File: config.mk
export PLATFORM = asap7
export DESIGN_NAME = alu_trace_buffer
export DESIGN_NICKNAME = d
export VERILOG_FILES = /design/src/rtl/alu_trace_buffer.sv
export SDC_FILE = /design/constraint.sdc
export NUM_CORES = 1
export LEC_CHECK = 0
export BUFFER_PORTS_ARGS = -buffer_cell BUFx2_ASAP7_75t_R
export CORE_MARGIN = 1.2
export CORE_UTILIZATION = 59
export CORNER = TC
export CTS_CLUSTER_DIAMETER = 5
export CTS_CLUSTER_SIZE = 40
export DETAILED_ROUTE_END_ITERATION = 8
export PLACE_DENSITY = 0.8
export SYNTH_ARGS = -nofsm -noshare
export SYNTH_HDL_FRONTEND = slang
export SYNTH_SLANG_ARGS = --single-unit
File: constraint.sdc
# times in ps, capacitances in fF
create_clock -name clk -period 527 [get_ports clk]
set_input_delay 52.7 -clock clk [delete_from_list [all_inputs] [get_ports clk]]
set_output_delay 52.7 -clock clk [all_outputs]
set_load 2 [all_outputs]
File: src/rtl/alu_trace_buffer.sv
// alu_trace_buffer
// Trace stage that samples the core's PC and ALU result buses, stores (pc, alu)
// pairs in a first-word-fall-through FIFO and stops capturing once HALT_PC has
// been recorded. A consumer drains the FIFO through a valid/ready port.
module alu_trace_buffer #(
    parameter int          DEPTH    = 16,
    parameter logic [7:0]  HALT_PC  = 8'h03,
    parameter bit          ONLY_CHG = 1'b1
) (
    input  logic                       clk,
    input  logic                       rst,
    input  logic                       cap_en,
    input  logic [7:0]                 pc_in,
    input  logic [7:0]                 alu_in,
    output logic                       out_valid,
    input  logic                       out_ready,
    output logic [7:0]                 out_pc,
    output logic [7:0]                 out_alu,
    output logic [$clog2(DEPTH+1)-1:0] count,
    output logic                       overflow,
    output logic [7:0]                 drop_cnt,
    output logic                       done
);

    localparam int AW = $clog2(DEPTH);
    localparam int CW = $clog2(DEPTH + 1);

    typedef enum logic [1:0] {
        IDLE   = 2'd0,
        RUN    = 2'd1,
        HALTED = 2'd2
    } state_t;

    state_t          state;
    state_t          state_nxt;

    logic [15:0]     mem [DEPTH];
    logic [AW-1:0]   wr_ptr;
    logic [AW-1:0]   rd_ptr;
    logic [CW-1:0]   count_q;

    logic [7:0]      last_pc;
    logic [7:0]      last_alu;
    logic            last_vld;

    logic [7:0]      hold_pc;
    logic [7:0]      hold_alu;

    logic            changed;
    logic            cap;
    logic            full;
    logic            pop;
    logic            push;
    logic            drop;
    logic            push_halt;

    // Capture / push / drop / pop decisions for this cycle.
    always_comb begin
        changed   = ~last_vld | (pc_in != last_pc) | (alu_in != last_alu);
        cap       = cap_en & ~done & ((ONLY_CHG == 1'b0) | changed);
        full      = (count_q == CW'(DEPTH));
        pop       = out_valid & out_ready;
        // A full FIFO still accepts a push when the head leaves in the same cycle.
        push      = cap & (~full | pop);
        drop      = cap & full & ~pop;
        push_halt = push & (pc_in == HALT_PC);
    end

    // FSM state register.
    always_ff @(posedge clk) begin
        // NOTE: clocked state uses non-blocking assignments so every register
        // samples pre-edge values regardless of statement order.
        if (rst) begin
            state <= IDLE;
        end else begin
            state <= state_nxt;
        end
    end

    // FSM next-state: first push leaves IDLE, a pushed HALT_PC sample halts.
    always_comb begin
        // NOTE: default assignment first so no path leaves state_nxt unassigned
        // and no latch is inferred.
        state_nxt = state;
        unique case (state)
            IDLE: begin
                if (push_halt) begin
                    state_nxt = HALTED;
                end else if (push) begin
                    state_nxt = RUN;
                end
            end
            RUN: begin
                if (push_halt) begin
                    state_nxt = HALTED;
                end
            end
            HALTED:  state_nxt = HALTED;
            default: state_nxt = IDLE;
        endcase
    end

    // FSM outputs.
    always_comb begin
        done = (state == HALTED);
    end

    // Storage array write port.
    always_ff @(posedge clk) begin
        // NOTE: the array is deliberately not reset; entries are only ever read
        // while out_valid is set, i.e. after they have been written.
        if (!rst && push) begin
            mem[wr_ptr] <= {pc_in, alu_in};
        end
    end

    // Pointers, occupancy and the last-stored pair used for de-duplication.
    always_ff @(posedge clk) begin
        if (rst) begin
            wr_ptr   <= '0;
            rd_ptr   <= '0;
            count_q  <= '0;
            last_pc  <= 8'h00;
            last_alu <= 8'h00;
            last_vld <= 1'b0;
        end else begin
            if (push) begin
                wr_ptr   <= wr_ptr + AW'(1);
                last_pc  <= pc_in;
                last_alu <= alu_in;
                last_vld <= 1'b1;
            end
            if (pop) begin
                rd_ptr <= rd_ptr + AW'(1);
            end
            unique case ({push, pop})
                2'b10:   count_q <= count_q + CW'(1);
                2'b01:   count_q <= count_q - CW'(1);
                default: count_q <= count_q;
            endcase
        end
    end

    // Sticky overflow flag and saturating drop counter.
    always_ff @(posedge clk) begin
        if (rst) begin
            overflow <= 1'b0;
            drop_cnt <= 8'h00;
        end else if (drop) begin
            overflow <= 1'b1;
            if (drop_cnt != 8'hFF) begin
                drop_cnt <= drop_cnt + 8'd1;
            end
        end
    end

    // Remember the head shown while valid so the outputs hold once empty.
    always_ff @(posedge clk) begin
        if (rst) begin
            hold_pc  <= 8'h00;
            hold_alu <= 8'h00;
        end else if (out_valid) begin
            hold_pc  <= mem[rd_ptr][15:8];
            hold_alu <= mem[rd_ptr][7:0];
        end
    end

    // First-word-fall-through head presentation.
    always_comb begin
        out_valid = (count_q != '0);
        count     = count_q;
        out_pc    = out_valid ? mem[rd_ptr][15:8] : hold_pc;
        out_alu   = out_valid ? mem[rd_ptr][7:0]  : hold_alu;
    end

endmodule

* Yosys cells after proc, flatten, opt, wreduce, memory -nomap -nowiden
Memory sizes are Yosys's and may differ from the RTL's. A register that Yosys moved wholly into a read port is not among the register bits.
Index checks and enable logic that the tools add are counted.
** Operators by class
- Add/sub/neg operators :: 5
- Equality and inequality tests :: 11
- Mux-type cells :: 11
- Bitwise operators :: 14
- Reduce and logical (&&, ||, !) cells :: 7
** Operators with widths (count)
- $mux W8 :: 2
- $ne A8 B8 Y1 :: 2
- $pmux W5 S2 :: 1
- $add A4 B1 Y4 const B :: 2
- $add A8 B1 Y8 const B :: 1
- $eq A8 B2 Y1 const B :: 1
- $mux W4 :: 2
- $ne A8 B8 Y1 const B :: 1
- $and A1 B1 Y1 :: 7
- $mux W2 :: 3
- $pmux W2 S3 :: 1
- $add A5 B1 Y5 const B :: 1
- $eq A5 B5 Y1 const B :: 1
- $reduce_bool A5 Y1 :: 1
- $sub A5 B1 Y5 const B :: 1
- $eq A2 B1 Y1 const B :: 2
- $eq A2 B2 Y1 const B :: 2
- $not A1 Y1 :: 4
- $reduce_and A2 Y1 :: 2
- $ne A3 B3 Y1 const B :: 1
- $or A1 B1 Y1 :: 3
- $logic_not A2 Y1 :: 1
- $mux W1 :: 2
- $ne A2 B2 Y1 const B :: 1
- other kinds (3) :: 3
** Storage, ports and cells
- Flip-flop bits (word level) :: 57
- RAM bits :: 256
- Bits of input ports :: 20
- Output and inout port bits :: 32
- Word-level logic and storage cells :: 60
- Memories :: 1
** Memories
- mem :: depth 16, bits a word 16, read ports 1, clocked after memory_dff 1, wr ports 1, line 37 : logic [15:0] mem [DEPTH];

* Depth between registers and ports, before layout
Gate-level depths: netlist of run 1.
- Word-level depth :: 8
- Mapped depth :: 12
- Depth with buffers taken out :: 11

* Least setup slack after synthesis of run 1
OpenSTA, ideal clock, no wires.
- Path type :: in2reg
- From :: in pc_in[0]
- To :: reg count_q[2] (netlist: count[2])
- Setup time :: 6.8 ps
- Arrival :: 469.0 ps
- Required time :: 520.2 ps
- Slack :: 51.2 ps
- Cell stages on the path :: 11
- Path buffers :: 1
- Cell sequence :: BUFx3 -> XNOR2x2 -> OR5x1 -> OR5x1 -> OA22x2 -> INVx1 -> FAx1 -> INVx1 -> FAx1 -> OAI21x1 -> OA211x2
** On the way
- Cells in the longest elaborated chain, start to end :: 7
- Elaborated cells between the ends (all ways) :: 9
- Classes of those cells :: eq/ne: 3; mux: 1; bitwise: 4; reduce/logical: 1
** RTL lines
- start, declared :: line 13 : input logic [7:0] pc_in,
- $ne A8 B8 Y1 * :: line 59 : changed = ~last_vld | (pc_in != last_pc) | (alu_in != last_alu);
- $or A1 B1 Y1 * (2 in a row) :: line 59
- $and A1 B1 Y1 * :: line 60 : cap = cap_en & ~done & ((ONLY_CHG == 1'b0) | changed);
- $and A1 B1 Y1 * :: line 64 : push = cap & (~full | pop);
- $eq A2 B1 Y1 / $eq A2 B2 Y1 (equally long branches) :: line 136 : unique case ({push, pop})
- $pmux W5 S2 / $reduce_bool A2 Y1 (equally long branches)
- end signal, assigned :: line 137 : 2'b10: count_q <= count_q + CW'(1);
- end signal, assigned :: line 138 : 2'b01: count_q <= count_q - CW'(1);
- end signal, assigned :: line 139 : default: count_q <= count_q;
- end, declared :: line 40 : logic [CW-1:0] count_q;
Mark *: on every way between the ends. The rest lies on a longest branch, timed or not.
A chain may end at the register's enable or synchronous reset.

==> flow_metrics.py, run 1 <==
metrics = {
    "placed_design": {
        "place.gp.congestion": 0.593,
        "dp_hpwl_um": 3200,
        "dp_cells": 1941,
        "numPortBuffers": 51,
        "placed_cell_area_um2": 228,
    },
    "timing": {
        "slew_viol_final": 0,
        "setup_ws_ps": -8.93,
        "rsz0062_at_grt": "false",
        "max_freq_mhz": 1870,
        "fin_worst_skew_ps": 10.5,
        "hold_viol_final": 0,
        "finalCritPeriodShare": 1.02,
        "setup_viol": 10,
        "tightest_slew_ps": 218,
        "setup_tns_ps": -56.6,
        "relSlewSlack": 0.318,
        "period_needed_ps": 536,
    },
    "die": {
        "coreArea_um2": 381,
        "die_h_um": 22.1,
        "rows": 72,
        "io_pins": 52,
        "dieArea_um2": 487,
        "initial_core_util": 0.598,
        "die_w_um": 22.1,
    },
    "pwr": {
        "switching_share": 0.323,
        "p_comb_frac": 0.367,
        "p_seq_frac": 0.372,
        "p_int_mw": 1.77,
        "cellLeakagePower_nw": 230,
        "power_density_nw_per_um2": 10800,
        "peakVddDrop_mv": 4.53,
        "p_switching_mw": 0.843,
        "p_clk_frac": 0.261,
    },
    "detailed_routing": {
        "antenna_left": 0,
        "via_per_inst": 8.22,
        "vias": 16600,
        "avgRoutedWirePerCell_um": 2.55,
        "drcViolationCount": 0,
        "wirelength_um": 5160,
        "drt_pass1_iterations": 4,
        "initialDrtViolationCount": 473,
    },
    "worst_setup_path": {
        "slowest_delay_ps": 84,
        "r2r-start": "last_pc[0]",
        "r2r_cells": 10,
        "critPathRequiredTime_ps": 474,
        "cp_slowest_cell": "DFFHQNx3",
        "cp-endpoint": "out_pc[4]",
        "crit_path_max_fanout": 61,
        "timing.rr.end": "count[2]",
        "arrival_ps": 483,
        "worstPathCellList": "BUFx10 -> OA211x2 -> OR3x1 -> OA211x2 -> OA31x2 -> BUFx2",
        "reg2reg_slack_ps": 34,
        "cp-end-kind": "output port",
        "crit_type": "register to output port",
        "startpoint_type": "register",
        "crit_top_cell": "OA211x2",
    },
    "final_layout": {
        "fin_util": 0.634,
        "nets": 1869,
        "seq_area_um2": 92.5,
        "drive_above_1_share": 0.362,
        "multiInputGateArea_um2": 111,
        "stdcell_count": 2022,
        "areaGrowthSynthToFinish_pct": 5.89,
        "antenna_cells": 0,
        "num-fill-cells": 1959,
        "finalInstanceArea_um2": 242,
    },
    "yosys": {
        "yosys.cell_count.top_type": "DFFHQNx1",
        "async_flop_share": 0,
        "synth_top_area_share": 0.405,
        "ys_types": 32,
        "netlist_top_cells_count": "DFFHQNx1, OR3x1, INVx1",
        "syn_inst": 1869,
        "yosys_warnings": 1,
        "syn-num-nets": 1891,
        "ys.flop_type": "DFFHQNx1",
        "syn_area_per_cell_um2": 0.122,
        "yosysTopAreaCell": "DFFHQNx1",
        "synth-seq-cells": 317,
        "synthTopCellsByArea": "DFFHQNx1, OA21x2, OR3x1",
        "netlist_area_um2": 228,
        "ys_seq_area_frac": 0.405,
    },
    "global_route": {
        "track_usage": 0.126,
        "grt_max_degree": 97,
        "grt_pass1_vias": 14700,
        "overflow": 0,
        "grt_pass1_wl_um": 7870,
    },
    "clock_tree": {
        "clk_path_buf_depth": 3,
        "path_clk_slew_ps": 19,
        "cts_tree": "done",
        "htree_levels": 2,
        "cts_num_sinks": 317,
        "clk-insertion-delay-late_ps": 105,
        "cts_buffers": 40,
        "cts-root-buf": "BUFx4",
    },
    "worst_hold_path": {
        "hold_class": "input port to register",
        "hold_start": "rst",
    },
    "outcome": {
        "outcome": "finished, violations left",
        "violations": "negative setup slack",
    },
    "job": {
        "cap_violations": 0,
    },
}
-- registers in the layout, summed over array words and instances (netlist names), named ones only --
signal	count
count	5
drop_cnt	8
hold_alu	8
hold_pc	8
last_alu	8
last_pc	8
last_vld	1
mem	256
overflow	1
rd_ptr	4
state	2
wr_ptr	4
-- final cells by class --
cell class | count | share of cell area
Multi-Input combinational cell | 1105 | 0.459
Timing Repair Buffer | 99 | 0.0360
Clock inverter | 19 | 0.0140
Sequential cell | 317 | 0.383
Clock buffer | 54 | 0.0388
Tap cell | 144 | 0.0174
Inverter | 284 | 0.0515
-- power by group through the flow --
stage | Combinational (mW) | Sequential, mW | Clock (mW)
CTS | 0.945 | 0.974 | 0.681
detailed placement | 0.941 | 0.999 | 0
floorplan | 0.829 | 0.986 | 0
finish | 0.959 | 0.971 | 0.682
global route | 0.999 | 0.976 | 0.708
global placement | 0.934 | 0.998 | 0
-- cells in the final DEF, fill, tap and decap left out, types with 3 or more instances in the layout --
cell type and n:
OR3x1 293, BUFx10 10, BUFx6f 4, DFFHQNx1 314, AND4x1 8, OA211x2 150
BUFx3 33, BUFx8 36, OR4x1 11, OA31x2 16, NOR2x1 17, AO21x1 54
OR5x1 4, INVx3 4, OR2x2 7, BUFx4 5, OAI21x1 39, AO22x1 3
AND3x1 21, INVx8 4, INVx6 3, CKINVDCx5p33 5, BUFx2 60, XNOR2x2 9
OA21x2 252, OAI22x1 4, NOR2x2 11, AND2x2 55, NAND2x1 139, INVx1 283
-- stage by stage --
stage | hold WS (ps) | power [mW] | setup slack (ps)
floorplan | 50.8 | 1.82 | 51.2
global placement | 53.6 | 1.93 | 25.5
detailed placement | 53.9 | 1.94 | 13.3
CTS | 1.02 | 2.60 | 8.49
global route | 6.34 | 2.68 | 2.50
finish | 10.9 | 2.61 | -8.93
-- worst min-delay path by stage --
stage / endpoint / cells past startpoint
final: drop_cnt[7] / 3
after floorplan: last_vld / 1
after global routing: drop_cnt[7] / 3
after global placement: last_vld / 1
after CTS: count[4] / 4
after detailed placement: last_vld / 1
-- routing by layer --
metal / track usage / routed length, um
M3: 0.263 / 2560
M5: 0.0226 / 113
M4: 0.0291 / 629
M7: 0 / 0
M6: 0 / 0
M2: 0.296 / 1850
-- critical path, delay by kind of cell (launching register included) --
kind	cells	cell delay, ps
AO/OA/AOI/OAI	3	141
buffers and inverters	2	64
flip-flops	1	84
AND/OR/NAND/NOR	1	36
-- what timing repair did --
item,CTS,global route
setup buffers,0,2
setup endpoints to repair,0,16
gates resized for setup,0,6
endpoints found under the hold margin,5,3
hold buffers,3,3
-- cell families (layout without fill, tap and decap cells) --
group | count (synthesis) | in the layout | synth area share
adder cells (fa/ha/maj) | 2 | 2 | 0.00179
AND/OR/NAND/NOR | 568 | 568 | 0.223
flip-flops | 317 | 317 | 0.405
AO/OA/AOI/OAI | 525 | 525 | 0.255
buffers and inverters | 447 | 456 | 0.108
XOR/XNOR | 10 | 10 | 0.00703
Note: power is estimated with default switching activity, not from simulation.
==> run 2: changes to the inputs <==
Clock period 527 ps to 499 ps, I/O delays scaled along.
==> run 2 against run 1 <==
Net effect:
- the flow now finishes without violations
- power is 3.5% higher
- hold slack gained 3.0 ps
- combinational power rose by 8%
- clock skew down 0.82 ps
- critical endpoint is now out_pc[6]
- via count is 0.76% lower
- clock power fell by 6.3%
- sequential power increased by 5%
- largest cell class unchanged
- setup slack improved by 14 ps
- clock-buffer cell count decreased by 7
- routed wire length hardly changed
- flip-flop and latch count unchanged
==> flow_metrics.py, run 2 (synthesis gave the netlist of run 1 again) <==
metrics = {
    "final_layout": {
        "regMostFlops": "mem",
        "nets": 1874,
        "areaGrowthSynthToFinish_pct": 5.79,
        "antenna_cells": 0,
        "drive_above_1_share": 0.362,
        "most-common-layout-cells": "DFFHQNx1, OR3x1, INVx1",
        "layout_commonest_cell": "DFFHQNx1",
        "largest_reg_flops": 256,
        "fin_util": 0.633,
        "stdcell_count": 2023,
        "finalInstanceArea_um2": 241,
    },
    "pwr": {
        "p_comb_frac": 0.385,
        "p_clk_frac": 0.236,
        "cellLeakagePower_nw": 232,
        "switching_share": 0.326,
        "p_switching_mw": 0.882,
        "p_int_mw": 1.82,
        "p_seq_frac": 0.378,
        "power_density_nw_per_um2": 11200,
        "peakVddDrop_mv": 4.22,
        "total_power_mw": 2.70,
    },
    "die": {
        "coreArea_um2": 381,
        "dieArea_um2": 487,
        "io_pins": 52,
        "initial_core_util": 0.598,
        "rows": 72,
        "die_w_um": 22.1,
        "die_h_um": 22.1,
    },
    "timing": {
        "tightest_slew_ps": 212,
        "period_needed_ps": 494,
        "slew_viol_final": 0,
        "rsz0062_at_grt": "false",
        "setup_viol": 0,
        "hold_viol_final": 0,
        "finalCritPeriodShare": 0.989,
        "setup_tns_ps": 0,
        "relSlewSlack": 0.336,
        "max_freq_mhz": 2030,
        "fin_worst_skew_ps": 9.70,
    },
    "placed_design": {
        "place.gp.congestion": 0.580,
        "placed_cell_area_um2": 229,
        "dp_hpwl_um": 3150,
        "numPortBuffers": 51,
        "dp_cells": 1946,
    },
    "worst_hold_path": {
        "hold_class": "input port to register",
    },
    "detailed_routing": {
        "vias": 16500,
        "dr_wl_m3_um": 2590,
        "m2_length_um": 1820,
        "antenna_left": 0,
        "avgRoutedWirePerCell_um": 2.55,
        "wl_m4_um": 615,
        "wirelength_um": 5160,
        "initialDrtViolationCount": 463,
        "via_per_inst": 8.16,
        "drt_pass1_iterations": 5,
        "drcViolationCount": 0,
    },
    "global_route": {
        "grt_pass1_vias": 14300,
        "grt_pass1_wl_um": 7720,
        "overflow": 0,
        "grt_max_degree": 97,
        "track_usage": 0.123,
    },
    "clock_tree": {
        "htree_levels": 2,
        "path_clk_slew_ps": 19,
        "clk_path_buf_depth": 3,
        "cts_tree": "done",
        "cts_num_sinks": 317,
        "clk-insertion-delay-late_ps": 101,
        "cts_buffers": 36,
        "cts-root-buf": "BUFx4",
    },
    "worst_setup_path": {
        "crit_path_max_fanout": 48,
        "startpoint_type": "register",
        "arrival_ps": 444,
        "cp-end-kind": "output port",
        "critPathRequiredTime_ps": 449,
        "crit_type": "register to output port",
    },
    "outcome": {
        "outcome": "finished clean",
    },
    "job": {
        "cap_violations": 0,
    },
}
==> run 2: cell types whose count changed in the layout (fill, tap and decap cells not counted), moves of 4 or more <==
cell and change:
BUFx10 -7, BUFx8 -4, BUFx6f +7, BUFx2 -4, BUFx3 +5
==> run 2: critical path, stage by stage (launching register included) <==
cell and delay, ps:
DFFHQNx2 73, BUFx24 37, OA211x2 63, OR3x1 42
OA211x2 51, OA31x2 27, BUFx2 23
==> run 2: worst paths after layout <==
kind	slack [ps]	cells past startpoint	endpoint	start
max	5	6	out_pc[6]	register
min	14	3	last_vld	rst
max reg2reg	30	10	count[2]	last_pc[6]
min reg2reg	53	1	last_vld	last_vld
==> run 2: through the flow <==
stage / hold WS, ps / setup slack, ps
CTS: 0.716 / 8.49
global route: 7.51 / 4.81
finish: 13.9 / 5.45
floorplan: 50.8 / 26.0
global placement: 52.6 / 45.7
detailed placement: 54.1 / 34.4
==> run 2: area by class of cell <==
cell class              instances  area [um2]
clock inverters                18        3.15
multi-input cells            1105         111
inverters                     284        12.4
repair buffers                108        10.2
fillers                      1923         140
clock buffers                  47        7.87
flip-flops and latches        317        92.5
well taps                     144        4.20
==> run 2: repair_timing <==
action                     4_1_cts  5_1_grt
setup endpoints to repair        6       15
hold buffers                     1        1
hold endpoints to repair         3        1
setup buffers                    1        8
gates cloned                     0        1
gates resized for setup          1        4
pin swaps                        0        1
==> run 2: routing by layer <==
| metal | share of wire | GRT usage |
|---|---|---|
| M4 | 0.12 | 0.0248 |
| M5 | 0.023 | 0.0212 |
| M2 | 0.35 | 0.294 |
| M6 | 0 | 0 |
| M7 | 0 | 0 |
| M3 | 0.50 | 0.257 |
==> run 2: power by group through the flow <==
stage          sequential (mW)  combinational (mW)  clock [mW]
2_1_floorplan             1.04               0.876           0
3_3_place_gp              1.06               0.988           0
3_5_place_dp              1.06               0.998           0
4_1_cts                   1.03                1.01       0.638
5_1_grt                   1.03                1.09       0.662
6_report                  1.02                1.04       0.639
==> run 3: changes to the inputs <==
Settings changed: RECOVER_POWER from default to 100.
==> run 3 against run 2 <==
Net effect:
- via count is essentially flat
- critical path depth is the same
- sequential power about the same
- clock-buffer cell count is the same
- largest cell class unchanged
==> flow_metrics.py, run 3 (synthesis gave the netlist of run 1 again) <==
metrics = {
    "outcome": {
        "outcome": "finished clean",
    },
    "job": {
        "cap_violations": 0,
    },
    "timing": {
        "hold_viol_final": 0,
        "relSlewSlack": 0.355,
        "period_needed_ps": 493,
        "tightest_slew_ps": 206,
        "max_freq_mhz": 2030,
        "rsz0062_at_grt": "false",
        "setup_tns_ps": 0,
        "fin_worst_skew_ps": 10.6,
        "setup_viol": 0,
        "slew_viol_final": 0,
        "finalCritPeriodShare": 0.989,
    },
    "final_layout": {
        "multiInputGateArea_um2": 110,
        "stdcell_count": 2023,
        "regMostFlops": "mem",
        "layout_commonest_cell": "DFFHQNx1",
        "largest_reg_flops": 256,
        "areaGrowthSynthToFinish_pct": 5.45,
        "most-common-layout-cells": "DFFHQNx1, OR3x1, INVx1",
        "num-fill-cells": 1933,
        "nets": 1874,
        "antenna_cells": 0,
        "drive_above_1_share": 0.357,
        "seq_area_um2": 92.5,
    },
    "pwr": {
        "p_comb_frac": 0.385,
        "p_switching_mw": 0.882,
        "cellLeakagePower_nw": 231,
        "peakVddDrop_mv": 4.23,
        "p_clk_frac": 0.236,
        "power_density_nw_per_um2": 11200,
        "switching_share": 0.326,
        "p_int_mw": 1.82,
        "p_seq_frac": 0.378,
    },
    "die": {
        "dieArea_um2": 487,
        "initial_core_util": 0.598,
        "rows": 72,
        "io_pins": 52,
        "die_w_um": 22.1,
        "die_h_um": 22.1,
        "coreArea_um2": 381,
    },
    "placed_design": {
        "numPortBuffers": 51,
        "dp_hpwl_um": 3150,
        "place.gp.congestion": 0.580,
        "dp_cells": 1946,
    },
    "worst_setup_path": {
        "critPathRequiredTime_ps": 449,
        "startpoint_type": "register",
        "cp-end-kind": "output port",
        "crit_type": "register to output port",
        "r2r_cells": 7,
        "arrival_ps": 444,
        "crit_path_max_fanout": 48,
    },
    "global_route": {
        "overflow": 0,
        "track_usage": 0.123,
        "grt_max_degree": 97,
        "grt_pass1_vias": 14300,
        "grt_pass1_wl_um": 7720,
    },
    "worst_hold_path": {
        "hold_class": "input port to register",
        "whs_path_depth": 3,
    },
    "detailed_routing": {
        "avgRoutedWirePerCell_um": 2.55,
        "vias": 16500,
        "drt_pass1_iterations": 6,
        "via_per_inst": 8.16,
        "antenna_left": 0,
        "wirelength_um": 5160,
        "initialDrtViolationCount": 472,
        "drcViolationCount": 0,
    },
    "clock_tree": {
        "htree_levels": 2,
        "cts_tree": "done",
        "cts_num_sinks": 317,
        "cts-root-buf": "BUFx4",
        "path_clk_slew_ps": 19,
        "cts_buffers": 36,
        "clk-insertion-delay-late_ps": 103,
        "clk_path_buf_depth": 3,
    },
}
run 3: changes by cell type in the layout (fill, tap and decap cells not counted):
cell	delta
NOR2x1	+11
NOR2x2	-11
BUFx2	+5
BUFx3	-4
BUFx6f	-1
run 3: path summary, 6_finish.rpt:
| kind | from | slack [ps] | endpoint |
|---|---|---|---|
| worst min register to register | last_vld | 53 | last_vld |
| worst max-delay path | register | 6 | out_pc[6] |
| worst max register to register | last_pc[0] | 18 | mem[12][7] |
| worst min-delay path | rst | 14 | last_vld |
run 3: worst max-delay path, cell delays in order (launching register included):
cell and delay (ps):
DFFHQNx2 73, BUFx24 37, OA211x2 64, OR3x1 40
OA211x2 50, OA31x2 27, BUFx2 23
run 3: area by class of cell:
type,count,area share
Timing Repair Buffer,108,0.0418
Multi-Input combinational cell,1105,0.459
Clock inverter,18,0.0131
Tap cell,144,0.0175
Clock buffer,47,0.0327
Inverter,284,0.0517
Sequential cell,317,0.385
run 3: power groups by stage:
stage	clock network (mW)	registers, mW	logic, mW
floorplan	0	1.04	0.876
global placement	0	1.06	0.988
detailed placement	0	1.06	0.998
CTS	0.638	1.03	1.01
global route	0.662	1.03	1.09
finish	0.639	1.02	1.04
run 3: routing by layer:
layer  global-route usage  wire [um]  vias to the layer above
M4                 0.0248        597                      100
M6                      0          0                        0
M3                  0.257       2620                     1123
M5                 0.0212        117                        0
M7                      0          0                        -
M1                      -          -                     6223
M2                  0.294       1820                     9061
run 3: through the flow:
step	hold WS, ps	power [mW]	setup WS (ps)	cell area (um2)	utilization
floorplan	50.8	1.92	26.0	228	-
global placement	52.6	2.05	45.7	229	0.600
detailed placement	54.1	2.06	34.4	229	0.600
CTS	0.716	2.68	8.49	240	0.629
global route	7.51	2.78	4.64	240	0.631
finish	13.7	2.70	5.53	240	0.631
run 3: what timing repair did:
item / in CTS / in global routing
hold buffers: 1 / 1
endpoints found under the hold margin: 3 / 1
setup buffers: 1 / 8
setup endpoints to repair: 6 / 15
gates cloned: 0 / 1
gates resized for setup: 1 / 4
pin swaps: 0 / 1
